## config.mk

```make
export PLATFORM = ihp-sg13g2
export DESIGN_NAME = fifo_drain_arbiter
export DESIGN_NICKNAME = d
export VERILOG_FILES = /design/src/rtl/fifo_drain_arbiter.sv
export SDC_FILE = /design/constraint.sdc
export NUM_CORES = 1
export LEC_CHECK = 0
export ABC_AREA = 1
export BUFFER_PORTS_ARGS = -buffer_cell sg13g2_buf_2
export CAP_MARGIN = 20
export CORE_AREA = 17 17 95 98
export CTS_BUF_LIST = sg13g2_buf_4
export DETAILED_ROUTE_END_ITERATION = 6
export DIE_AREA = 0 0 112 115
export GPL_ROUTABILITY_DRIVEN = 0
export HOLD_SLACK_MARGIN = 0.15
export PLACE_DENSITY_LB_ADDON = 0.15
export SYNTH_ARGS = -nofsm -noshare
export SYNTH_HDL_FRONTEND = slang
export SYNTH_SLANG_ARGS = --single-unit
```

## constraint.sdc

```tcl
create_clock -name clk -period 3.8 [get_ports clk]
set_input_delay 1.14 -clock clk [delete_from_list [all_inputs] [get_ports clk]]
set_output_delay 1.14 -clock clk [all_outputs]
set_load 0.05 [all_outputs]
```

## src/rtl/fifo_drain_arbiter.sv

```systemverilog
// -----------------------------------------------------------------------------
// fifo_drain_arbiter
//
// Round-robin scheduler that drains the read sides of NUM_CH show-ahead CDC
// FIFOs sharing one read clock, merging them onto a single valid/ready stream
// tagged with the source channel. One channel is granted at a time for a burst
// of up to MAX_BURST words; arbitration costs one idle cycle per grant.
//
// Optional feature (compile-time macro FIFO_ARB_ALMOST_FULL_PRIO_EN):
//   adds fifo_almost_full_i; non-empty almost-full channels are preferred
//   in arbitration. Without the macro the port is absent and arbitration is
//   pure round-robin over non-empty channels.
//
// Ports:
//   clk                 read-domain clock (shared with all FIFO rd_clk)
//   reset               asynchronous, active-high reset
//   enable_i            arbitration enable; 0 stops grants and pops
//   fifo_empty_i        per-channel FIFO empty flag
//   fifo_almost_full_i  per-channel almost-full flag (macro builds only)
//   fifo_data_i         per-channel show-ahead data, channel k at [k*DSIZE +: DSIZE]
//   fifo_rd_req_o       per-channel pop strobe (combinational, one-hot or zero)
//   m_valid_o           output word valid
//   m_ready_i           downstream ready
//   m_data_o            output word
//   m_ch_o              source channel of m_data_o
//   m_last_o            word is the MAX_BURST-th word of its grant
//   busy_o              a burst is in progress
// -----------------------------------------------------------------------------
module fifo_drain_arbiter #(
  parameter  int NUM_CH    = 4,
  parameter  int DSIZE     = 16,
  parameter  int MAX_BURST = 8,
  localparam int CH_W      = $clog2(NUM_CH)
) (
  input  logic                    clk,
  input  logic                    reset,
  input  logic                    enable_i,
  input  logic [NUM_CH-1:0]       fifo_empty_i,
`ifdef FIFO_ARB_ALMOST_FULL_PRIO_EN
  input  logic [NUM_CH-1:0]       fifo_almost_full_i,
`endif
  input  logic [NUM_CH*DSIZE-1:0] fifo_data_i,
  output logic [NUM_CH-1:0]       fifo_rd_req_o,
  output logic                    m_valid_o,
  input  logic                    m_ready_i,
  output logic [DSIZE-1:0]        m_data_o,
  output logic [CH_W-1:0]         m_ch_o,
  output logic                    m_last_o,
  output logic                    busy_o
);

  // Counter must hold MAX_BURST after the final pop of a full burst.
  localparam int               CNT_W    = $clog2(MAX_BURST + 1);
  localparam logic [CNT_W-1:0] LAST_CNT = CNT_W'(MAX_BURST - 1);
  localparam logic [CH_W-1:0]  PTR_RST  = CH_W'(NUM_CH - 1);

  typedef enum logic {IDLE, BURST} state_t;

  state_t           state_q, state_d;
  // rr_ptr doubles as the current grant: it is set to the granted channel on
  // every grant and stays put for the whole burst.
  logic [CH_W-1:0]  rr_ptr_q, rr_ptr_d;
  logic [CNT_W-1:0] count_q, count_d;

  logic [DSIZE-1:0]  ch_data [NUM_CH];
  logic [NUM_CH-1:0] cand;
  logic [CH_W-1:0]   rr_idx;
  logic [CH_W-1:0]   pick;
  logic              found;
  logic              pop;

  always_comb begin
    for (int k = 0; k < NUM_CH; k++) begin
      ch_data[k] = fifo_data_i[k*DSIZE +: DSIZE];
    end
  end

  // Candidate set for the next grant.
`ifdef FIFO_ARB_ALMOST_FULL_PRIO_EN
  logic [NUM_CH-1:0] urgent;
  assign urgent = ~fifo_empty_i & fifo_almost_full_i;
  assign cand   = (|urgent) ? urgent : ~fifo_empty_i;
`else
  assign cand   = ~fifo_empty_i;
`endif

  // First candidate searching upward from rr_ptr+1, wrapping at NUM_CH.
  always_comb begin
    found  = 1'b0;
    pick   = '0;
    rr_idx = rr_ptr_q;
    for (int i = 0; i < NUM_CH; i++) begin
      rr_idx = (rr_idx == PTR_RST) ? '0 : rr_idx + 1'b1;
      if (!found && cand[rr_idx]) begin
        found = 1'b1;
        pick  = rr_idx;
      end
    end
  end

  always_comb begin
    // NOTE: every signal written here gets a default first, so no branch can
    // leave one unassigned and infer a latch.
    state_d       = state_q;
    rr_ptr_d      = rr_ptr_q;
    count_d       = count_q;
    pop           = 1'b0;
    fifo_rd_req_o = '0;
    case (state_q)
      IDLE: begin
        // Grant only; the first pop happens in BURST on the next cycle.
        if (enable_i && found) begin
          state_d  = BURST;
          rr_ptr_d = pick;
          count_d  = '0;
        end
      end
      BURST: begin
        // Pop when data is present and the output register is free or
        // being emptied this cycle.
        pop = !fifo_empty_i[rr_ptr_q] && enable_i && (!m_valid_o || m_ready_i);
        if (pop) begin
          fifo_rd_req_o[rr_ptr_q] = 1'b1;
          count_d                 = count_q + 1'b1;
        end
        if ((pop && count_q == LAST_CNT) || fifo_empty_i[rr_ptr_q] || !enable_i) begin
          state_d = IDLE;
        end
      end
      default: state_d = IDLE;
    endcase
  end

  // NOTE: non-blocking assignments for every flop, so all registers sample the
  // pre-edge values regardless of statement order.
  always_ff @(posedge clk or posedge reset) begin
    if (reset) begin
      state_q  <= IDLE;
      rr_ptr_q <= PTR_RST;
      count_q  <= '0;
    end else begin
      state_q  <= state_d;
      rr_ptr_q <= rr_ptr_d;
      count_q  <= count_d;
    end
  end

  // Output register: reload on pop, clear on accept, otherwise hold.
  always_ff @(posedge clk or posedge reset) begin
    if (reset) begin
      m_valid_o <= 1'b0;
      m_data_o  <= '0;
      m_ch_o    <= '0;
      m_last_o  <= 1'b0;
    end else if (pop) begin
      m_valid_o <= 1'b1;
      m_data_o  <= ch_data[rr_ptr_q];
      m_ch_o    <= rr_ptr_q;
      m_last_o  <= (count_q == LAST_CNT);
    end else if (m_ready_i) begin
      m_valid_o <= 1'b0;
    end
  end

  assign busy_o = (state_q == BURST);

endmodule

```

======== Yosys cells after proc, flatten, opt, wreduce, memory -nomap -nowiden ========
Index checks and enable logic that the tools add are counted.
cells by class
  add/subtract/negate cells ............... 5
  magnitude comparators ................... 7
  eq/ne operators ......................... 7
  muxes and demuxes ....................... 38
  bitwise operators ....................... 3
  reduce and logical (&&, ||, !) cells .... 20
operator list
  cell                                                                     number
  16-bit binary-select mux with 2-bit select                               1
  16-bit two-way mux                                                       2
  2-bit two-way mux                                                        8
  4-bit two-way mux                                                        4
  2-bit by 3-bit < comparator with 1-bit output, second input constant     5
  1-bit two-way mux                                                        15
  1-bit binary-select mux with 2-bit select                                5
  2-bit by 1-bit adder with 2-bit output, second input constant            4
  2-bit == test, second input constant                                     4
  1-bit logical AND                                                        8
  4-bit case mux with 2 select lines                                       1
  1-bit zero test                                                          6
  4-bit by 1-bit adder with 4-bit output, second input constant            1
  4-bit by 3-bit == test with 1-bit output, second input constant          1
  4-bit NOT                                                                1
  2-bit AND reduction                                                      2
  3-bit >= comparator, second input constant                               1
  1-bit logical OR                                                         3
  2-bit NOT with 3-bit output                                              1
  1-bit demux with 2-bit select                                            1
  2-bit by 1-bit >= comparator with 1-bit output, second input constant    1
  2-bit by 1-bit inequality test with 1-bit output, second input constant  1
  2-bit inequality test, second input constant                             1
  1-bit case mux with 2 select lines                                       1
  other kinds (2)                                                          2
storage, ports and cells
  register bits after elaboration ......... 27
  input port bits ......................... 72

======== Depth between registers and ports, before layout ========
Gate-level depths: netlist (run 1).
  word-level depth ........................ 17
  gate-level depth with buffers ........... 10
  mapped depth without buffers ............ 10

======== Worst setup path after synthesis (run 1) ========
No wires, ideal clock.
  kind .................................... input port to output port
  from .................................... input fifo_empty_i[3]
  to ...................................... output fifo_rd_req_o[0]
  arrival time ............................ 1995 ps
  slack ................................... 665 ps
  stages .................................. 8
  cell sequence ........................... nand2_1 nand3_1 and2_1 nor2_2 nand2_2 buf_4 buf_8 nor2_1
on the way
  longest elaborated chain between the ends .. 7
ends and longest elaborated chain
  what                                       line  RTL
  from (decl)                                38    input logic [NUM_CH-1:0] fifo_empty_i,
  1-bit binary-select mux with 2-bit select  121   pop = !fifo_empty_i[rr_ptr_q] && enable_i && (!m_valid_o || m_ready_i);
  1-bit two-way mux (implied by the code)    121
  1-bit zero test                            121
  1-bit logical AND (2 in a row)             121
  4-bit two-way mux                          122   if (pop) begin
  4-bit two-way mux                          109   case (state_q)
  to (decl)                                  43    output logic [NUM_CH-1:0] fifo_rd_req_o,
Every way passes these cells. The select of a mux whose other input is x is not followed.

======== Final worst setup path (run 1) ========
  from .................................... input fifo_empty_i[2]
  to ...................................... output fifo_rd_req_o[1]
The elaborated chain is that of the path after synthesis.

==> flow_summary_export.csv, run 1 <==
group,metric,value,unit
clock_tree,cts_sinks,27,
grt,gr-total-overflow,0,
grt,grt_use_total,0.0810,
placed_design,io_buffers,96,
power,p_sw_frac,0.400,
sta,setup-tns-final,0,ps
drt,drt_wl_total,7.70,mm
die,core_area,5840,µm²
setup_path,rr_startpoint,"rr_ptr_q[0]",
cells_and_area,seq_area,1320,µm²
cells_and_area,post_route_cells_drive_above_1_share,0.343,
setup_path,slowest_stage,"buf_2",
cells_and_area,area_delta_synth_final,30.7,%
clock_tree,clk_pin_slew,50,ps
setup_path,critPathCaptureType,"output pin",
power,ir_worst_vdd,4750,µV
drt,drtPass1Iterations,4,
setup_path,start_kind,"primary input",
setup_path,max_stage_delay,160,ps
setup_path,worstReg2RegEnd,"m_data_o[10]",
clock_tree,hold_buffers,0,
drt,metal3_length,3.33,mm
setup_path,required,2660,ps
setup_path,crit_type,"primary input to output pin",
die,start_util,0.519,
power,power.switching,544,µW
synth,seq_area_frac_synth,0.437,
setup_path,crit_path_cell_trace,"buf_2 > nand2_2 > nand3_1 > and2_1 > nor2_2 > nand2_2 > buf_1 > nor2_1 > buf_2",
cells_and_area,nets,402,
synth,avgSynthCellArea,13.8,µm²
clock_tree,clk_path_buf_depth,2,
sta,hold_viol_final,0,
sta,fin_crit_sh,0.833,
die,pin_count,97,
min_path,holdPathEnd,"m_data_o[6]",
grt,first_global_vias,1784,
drt,wl_metal4,126,µm
setup_path,regToRegSetupSlack,2250,ps
synth,ys_top_cells_by_count,"53 x nand2_1, 32 x a22oi_1, 27 x dfrbpq_1, 21 x o21ai_1, 17 x and2_1",
job,maxCapViolations,0,
sta,grt_setup_unrepaired,"false",
clock_tree,cts_tree,"done",
synth,syn_nets,291,
cells_and_area,multi_input_area,1470,µm²
drt,vias,1848,
cells_and_area,finalNonFillerCells,329,
drt,drc_errors,0,
sta,fmax,0.316,GHz
cells_and_area,antennaDiodeCount,0,
power,clockPowerShare,0.081,
synth,synth_most_common_cell,"nand2_1",
synth,ys.flop_type,"dfrbpq_1",
clock_tree,cts_setup_buffers,0,
die,die_area,12900,µm²
sta,tightest_slew,219,ps
sta,final_max_slew_viol_count,0,
setup_path,ff2ff_path_depth,10,
power,p_per_area,343,nW/µm²
die,die-height,115,µm
min_path,hp-class,"flop to flop",
power,p_leak,0.135,µW
synth,synth_top_cell_by_area,"dfrbpq_1",
grt,grt_max_degree,9,
placed_design,dp.cells,323,
die,tap_cells,0,
min_path,hp-start,"m_data_o[6]",
drt,viasPerCell,5.62,
clock_tree,cts_resized,0,
clock_tree,cts_max_level,2,
die,fp-row-count,20,
clock_tree,clk_latency,200,ps
sta,setup_viol,0,
drt,drt_iter0_markers,94,
drt,wl_metal2,4.24,mm
setup_path,worstPathArrival,2030,ps
synth,synth.yosys.warnings,1,
power,seqPwrFrac,0.430,
sta,drv_fanout,0,
drt,detail-route-antenna-nets,0,
synth,ys_types,19,
die,die_x,112,µm
synth,ys_ff_latch,27,
placed_design,dp_hpwl,6.55,mm
synth,netlist_instances,219,
grt,antenna_found_initial,0,
cells_and_area,fillers,333,
drt,wire_per_inst,23.4,µm
synth,ys_top_cells_by_area,"dfrbpq_1 44%, nand2_1 13%, a22oi_1 11%, o21ai_1 6.3%, and2_1 5.1%",
power,p_int,816,µW
min_path,worstHoldPathCells,2,
synth,synth_top_cell_area_share,0.437,
power,comb_power_share,0.489,
sta,layout_min_cycle_time,3170,ps
status,status,"finished, final reports clean",
clock_tree,numCtsBuffers,5,
sta,relSlewSlack,0.913,
setup_path,crit_path_max_fanout,8,
grt,grt_pass1_wl,11.4,mm
clock_tree,cts-root-buf,"buf_4",
synth,syn_area,3030,µm²
sta,worst_clock_skew,2.77,ps
[worst max-delay path: cells and delay by family]
kind | cells | cell delay (ps)
buffers and inverters | 3 | 380
AND/OR/NAND/NOR | 6 | 510
[power by group through the flow]
stage | sequential [µW] | combinational, µW | clock [µW]
detailed placement | 592 | 667 | 0
CTS | 586 | 670 | 113
floorplan | 718 | 373 | 0
finish | 585 | 665 | 110
global route | 596 | 733 | 122
global placement | 588 | 661 | 0
[cells in the final DEF, fill, tap and decap left out]
cell | netlist | layout
nand2_2 | 5 | 5
and2_1 | 17 | 17
a21oi_1 | 2 | 2
inv_2 | 2 | 2
nor2_1 | 13 | 13
buf_4 | 1 | 5
nor2_2 | 5 | 5
dfrbpq_1 | 27 | 27
nand3_1 | 12 | 12
buf_1 | 4 | 19
nand2b_1 | 1 | 1
inv_1 | 12 | 13
buf_2 | 2 | 96
nor3_1 | 4 | 4
o21ai_1 | 21 | 21
nand2_1 | 53 | 53
nor2b_1 | 2 | 2
a22oi_1 | 32 | 32
[registers in the layout (all words and copies together), names as in the netlist]
| register | count |
|---|---|
| busy_o | 1 |
| count_q | 4 |
| m_ch_o | 2 |
| m_data_o | 16 |
| m_last_o | 1 |
| m_valid_o | 1 |
| rr_ptr_q | 2 |
[per-layer routing]
metal   up-vias  part of all wire  global-route usage
Metal5        -                 0                   0
Metal4        0             0.016                   0
Metal3       42              0.43               0.123
Metal2      818              0.55               0.214
Metal1      988                 -                   -
[metrics by stage]
stage               power [µW]  cell area [µm²]  worst slack (ps)  hold slack [ps]   util
global route              1450             3960               545              312  0.678
finish                    1360             3960               634              289  0.678
CTS                       1370             3960               626              296  0.678
floorplan                 1090             3030               665              284      -
detailed placement        1260             3880               626              281  0.665
global placement          1250             3880               671              277  0.665
[cell families after synthesis]
group | share of synthesized area
buffers and inverters | 0.0779
AND/OR/NAND/NOR | 0.302
flip-flops | 0.437
AO/OA/AOI/OAI | 0.184
[layout make-up]
| class | count | share of cell area |
|---|---|---|
| inverters | 14 | 0.0202 |
| flip-flops and latches | 27 | 0.334 |
| repair buffers | 115 | 0.255 |
| clock buffers | 5 | 0.0183 |
| clock inverters | 1 | 0.00137 |
| multi-input cells | 167 | 0.372 |
[worst max path at each step]
stage                                from          endpoint  slack (ps)
after CTS                 fifo_empty_i[2]  fifo_rd_req_o[1]         630
final                     fifo_empty_i[2]  fifo_rd_req_o[1]         630
after global placement    fifo_empty_i[0]  fifo_rd_req_o[1]         670
after detailed placement  fifo_empty_i[2]  fifo_rd_req_o[1]         630
after floorplan           fifo_empty_i[3]  fifo_rd_req_o[0]         670
after global routing      fifo_empty_i[2]  fifo_rd_req_o[1]         540
Note: power is estimated with default switching activity, not from simulation.
==> run 2, diff against run 1 <==
Settings changed: CORE_AREA 17 17 95 98 to 17 17 101 104, DIE_AREA 0 0 112 115 to 0 0 118 121.
Clock period 3.8 ns to 2.89 ns, I/O delays scaled along.
==> run 2 against run 1 <==
  * Global-route usage down 1.0 points
  * Clock power up 28%
  * Critical path depth down 1
  * Register-to-register slack worse by 860 ps
  * Sequential cell count unchanged
  * Via count down 3.4%
==> flow_summary_export.csv, run 2 (synthesis results as in run 1) <==
group,metric,value,unit
status,status,"finished, final reports clean",
setup_path,cpMostUsedCell,"buf_2",
drt,drtPass1Iterations,4,
cells_and_area,antennaDiodeCount,0,
cells_and_area,fillers,403,
drt,viasPerCell,5.41,
sta,final_max_slew_viol_count,0,
die,tap_cells,0,
clock_tree,cts-root-buf,"buf_4",
clock_tree,hold_buffers,0,
drt,vias,1786,
setup_path,crit_path_cell_trace,"buf_2 > nand2_1 > nand3_1 > and2_1 > nor2_2 > nand2_2 > nor2_1 > buf_2",
cells_and_area,fin_util,0.571,
sta,fin_crit_sh,0.857,
cells_and_area,final_common_cell,"buf_2",
die,pin_count,97,
sta,layout_min_cycle_time,2480,ps
sta,grt_setup_unrepaired,"false",
grt,grt_use_total,0.0710,
grt,grt_max_degree,9,
sta,whs,290,ps
setup_path,crit_type,"primary input to output pin",
clock_tree,numCtsBuffers,5,
grt,grt_pass1_wl,11.2,mm
clock_tree,cts_setup_buffers,0,
setup_path,critPathCaptureType,"output pin",
placed_design,dp_hpwl,6.41,mm
die,die-height,121,µm
placed_design,dp_slack,410,ps
clock_tree,cts_max_level,2,
sta,setup_viol,0,
power,p_leak,0.208,µW
cells_and_area,largest_registers,"m_data_o x16, count_q x4",
placed_design,io_buffers,96,
grt,antenna_found_initial,0,
cells_and_area,nets,403,
sta,fmax,0.404,GHz
setup_path,worstPathArrival,1610,ps
setup_path,required,2020,ps
drt,wire_per_inst,22.5,µm
drt,detail-route-antenna-nets,0,
sta,hold_viol_final,0,
sta,setup_ws,414,ps
placed_design,dp.cells,324,
power,ir_worst_vdd,3810,µV
cells_and_area,largest-register,"m_data_o",
cells_and_area,final_cell_mix,"96 x buf_2, 53 x nand2_1, 32 x a22oi_1",
die,core_area,6950,µm²
drt,drt_iter0_markers,78,
clock_tree,clk_pin_slew,40,ps
clock_tree,clk_latency,190,ps
cells_and_area,finalNonFillerCells,330,
setup_path,max_stage_delay,160,ps
cells_and_area,largest_reg_flops,16,
clock_tree,cts_sinks,27,
sta,drv_fanout,0,
setup_path,crit_path_max_fanout,6,
drt,wl_metal2,4.02,mm
setup_path,slowest_stage,"buf_2",
die,die_area,14300,µm²
grt,first_global_vias,1817,
sta,relSlewSlack,0.905,
sta,worst_clock_skew,4.22,ps
job,maxCapViolations,0,
drt,drc_errors,0,
sta,setup-tns-final,0,ps
grt,gr-total-overflow,0,
setup_path,timing.critical_path.buf_inv,2,
drt,metal3_length,3.32,mm
die,fp-row-count,22,
drt,wl_metal4,92,µm
drt,drt_wl_total,7.44,mm
clock_tree,clk_path_buf_depth,2,
cells_and_area,area_delta_synth_final,31.0,%
sta,tightest_slew,238,ps
die,die_x,118,µm
min_path,hp-class,"flop to flop",
cells_and_area,post_route_cells_drive_above_1_share,0.342,
setup_path,critPathTopFamily,"simple AND/OR/NAND/NOR gates",
die,start_util,0.436,
power,p_per_area,450,nW/µm²
clock_tree,cts_resized,0,
clock_tree,cts_tree,"done",
setup_path,start_kind,"primary input",
[run 2: changes by cell type in the layout (fill, tap and decap cells not counted), sizes merged]
| cell | before | now |
|---|---|---|
| buf | 120 | 121 |
[run 2: routing by layer]
layer,global-route usage,vias up,part of all wire
Metal5,0,-,0
Metal4,0,0,0.012
Metal3,0.112,24,0.45
Metal2,0.181,768,0.54
Metal1,-,994,-
[run 2: path summary, 6_finish.rpt]
check,slack [ps],depth (start not counted),to,startpoint
setup reg to reg,1390,10,m_data_o[8],rr_ptr_q[0]
hold reg to reg,290,2,m_data_o[10],m_data_o[10]
setup / recovery,410,8,fifo_rd_req_o[0],fifo_empty_i[3]
max in group asynchronous,1340,4,m_data_o[8],reset
hold / removal,290,2,m_data_o[10],m_data_o[10]
min in group asynchronous,980,2,m_data_o[6],reset
[run 2: where the power goes]
part	switching (µW)	internal [µW]
logic	573	303
clock network	75.3	65.0
registers	61.0	707
total	709	1080
[run 2: area by class of cell]
type | count | area (µm²) | area share
clock inverters | 1 | 5.44 | 0.00137
inverters | 14 | 79.8 | 0.0201
multi-input cells | 167 | 1470 | 0.371
clock buffers | 5 | 72.6 | 0.0183
repair buffers | 116 | 1020 | 0.256
flip-flops and latches | 27 | 1320 | 0.333
[run 2: tightest hold or removal path, stage by stage, from the launching register on]
cell      delay (ps)
dfrbpq_1         180
nand2_1           40
o21ai_1           40
[run 2: stage by stage]
| step | total power [µW] | instance area, µm² |
|---|---|---|
| finish | 1780 | 3970 |
| global placement | 1650 | 3890 |
| detailed placement | 1660 | 3890 |
| CTS | 1800 | 3970 |
| global route | 1910 | 3970 |
| floorplan | 1430 | 3030 |
==> run 3, diff against run 2 <==
==> constraint.sdc (replaced) <==
create_clock -name clk -period 2.89 [get_ports clk]
set_input_delay 0.289 -clock clk [delete_from_list [all_inputs] [get_ports clk]]
set_output_delay 0.289 -clock clk [all_outputs]
set_load 0.05 [all_outputs]
==> run 3 against run 2 <==
  * Sequential power shrank 0.5%
  * Clock power is essentially flat
  * First-iteration DRC count shrank 15%
  * Maximum frequency grew 39%
  * Critical path type is now flop to output pin
  * Clock-buffer cell count is the same
  * Routed wire length shrank 0.20%
  * Non-clock buffer count is the same
  * Register-to-register slack lost 120 ps
  * Worst setup slack gained 690 ps
  * Via count shrank 0.67%
==> flow_summary_export.csv, run 3 (synthesis results as in run 1) <==
group,metric,value,unit
power,p_per_area,449,nW/µm²
setup_path,required,2600,ps
setup_path,crit_path_max_fanout,8,
sta,fmax,0.560,GHz
placed_design,dp_hpwl,6.35,mm
grt,antenna_found_initial,0,
power,p_leak,0.206,µW
cells_and_area,final_common_cell,"buf_2",
min_path,holdPathEnd,"m_data_o[10]",
cells_and_area,largest_reg_flops,16,
sta,fin_crit_sh,0.618,
sta,worst_clock_skew,3.77,ps
setup_path,slowest_stage,"dfrbpq_1",
drt,wire_per_inst,22.5,µm
clock_tree,cts_resized,0,
setup_path,max_stage_delay,210,ps
clock_tree,cts_max_level,2,
clock_tree,cts_tree,"done",
cells_and_area,largest-register,"m_data_o",
sta,drv_fanout,0,
sta,relSlewSlack,0.916,
clock_tree,cts-root-buf,"buf_4",
die,fp-row-count,22,
cells_and_area,area_delta_synth_final,31.0,%
cells_and_area,fillers,412,
clock_tree,clk_pin_slew,50,ps
drt,detail-route-antenna-nets,0,
die,tap_cells,0,
cells_and_area,final_cell_mix,"96 x buf_2, 53 x nand2_1, 32 x a22oi_1",
die,pin_count,97,
setup_path,worstReg2RegEnd,"m_data_o[5]",
drt,drtPass1Iterations,4,
min_path,worstHoldPathCells,2,
setup_path,ff2ff_path_depth,11,
drt,wl_metal2,3.88,mm
power,ir_worst_vdd,4630,µV
grt,gr-total-overflow,0,
job,maxCapViolations,0,
drt,drt_wl_total,7.42,mm
grt,grt_use_total,0.0720,
setup_path,rr_startpoint,"rr_ptr_q[0]",
sta,layout_min_cycle_time,1790,ps
drt,viasPerCell,5.38,
setup_path,cpMostUsedCell,"buf_1",
die,start_util,0.436,
cells_and_area,antennaDiodeCount,0,
drt,metal3_length,3.30,mm
setup_path,crit_path_cell_trace,"buf_1 > inv_2 > nand2_1 > nand3_1 > and2_1 > nor2_2 > nand2_2 > buf_1 > nor2_1 > buf_2",
clock_tree,cts_sinks,27,
drt,vias,1774,
power,p_total,1780,µW
setup_path,critPathCaptureType,"output pin",
grt,grt_pass1_wl,11.4,mm
setup_path,regToRegSetupSlack,1270,ps
min_path,hp-class,"flop to flop",
drt,drt_iter0_markers,66,
die,core_area,6950,µm²
sta,final_max_slew_viol_count,0,
setup_path,crit_type,"flop to output pin",
setup_path,worstPathArrival,1500,ps
die,die_x,118,µm
die,die-height,121,µm
cells_and_area,largest_registers,"m_data_o x16, count_q x4",
clock_tree,clk_latency,190,ps
drt,wl_metal4,219,µm
die,die_area,14300,µm²
sta,setup-tns-final,0,ps
grt,first_global_vias,1882,
grt,grt_max_degree,9,
placed_design,io_buffers,96,
setup_path,start_kind,"flop",
cells_and_area,post_route_cells_drive_above_1_share,0.342,
clock_tree,cts_setup_buffers,0,
min_path,hp-start,"m_data_o[10]",
sta,grt_setup_unrepaired,"false",
clock_tree,numCtsBuffers,5,
drt,drc_errors,0,
clock_tree,hold_buffers,0,
sta,tightest_slew,210,ps
sta,setup_viol,0,
status,status,"finished, final reports clean",
sta,hold_viol_final,0,
clock_tree,clk_path_buf_depth,2,
cells_and_area,nets,403,
-- run 3: cell counts in the layout (fill, tap and decap cells not counted) --
No cell type changed its count.
-- run 3: layout make-up --
| type | count | area (µm²) | area share |
|---|---|---|---|
| repair buffers | 116 | 1020 | 0.256 |
| multi-input cells | 167 | 1470 | 0.371 |
| flip-flops and latches | 27 | 1320 | 0.333 |
| clock buffers | 5 | 72.6 | 0.0183 |
| clock inverters | 1 | 5.44 | 0.00137 |
| inverters | 14 | 79.8 | 0.0201 |
-- run 3: power by group --
group | internal (µW) | switching (µW)
logic | 301 | 577
registers | 707 | 57.5
clock network | 65.0 | 74.9
total | 1070 | 709
-- run 3: how the worst max path moves through the flow --
stage | slack, ps | from | to | depth (start not counted)
global route | 910 | rr_ptr_q[0] | fifo_rd_req_o[2] | 10
global placement | 1370 | rr_ptr_q[0] | m_data_o[1] | 11
CTS | 1100 | rr_ptr_q[0] | fifo_rd_req_o[1] | 10
detailed placement | 1270 | rr_ptr_q[0] | m_data_o[0] | 11
floorplan | 1460 | fifo_empty_i[3] | fifo_rd_req_o[0] | 8
finish | 1100 | rr_ptr_q[0] | fifo_rd_req_o[1] | 10
-- run 3: worst max-delay path, delay by kind of cell (launching register included) --
| kind | cells | cell delay [ps] |
|---|---|---|
| flops | 1 | 210 |
| buf+inv | 4 | 590 |
| simple gates | 6 | 500 |
-- run 3: routing by layer --
metal	share of wire	vias up	global-route usage
Metal1	-	986	-
Metal2	0.52	758	0.180
Metal3	0.44	28	0.117
Metal4	0.030	2	0
Metal5	0.0038	-	0
-- run 3: per-stage QoR --
stage	cell area (µm²)	setup slack, ps	util	hold WS (ps)	cells
6_report	3970	1100	0.571	292	330
5_1_grt	3970	905	0.571	310	330
4_1_cts	3970	1100	0.571	296	330
3_5_place_dp	3890	1270	0.560	282	324
3_3_place_gp	3890	1370	0.560	277	324
2_1_floorplan	3030	1460	-	284	219
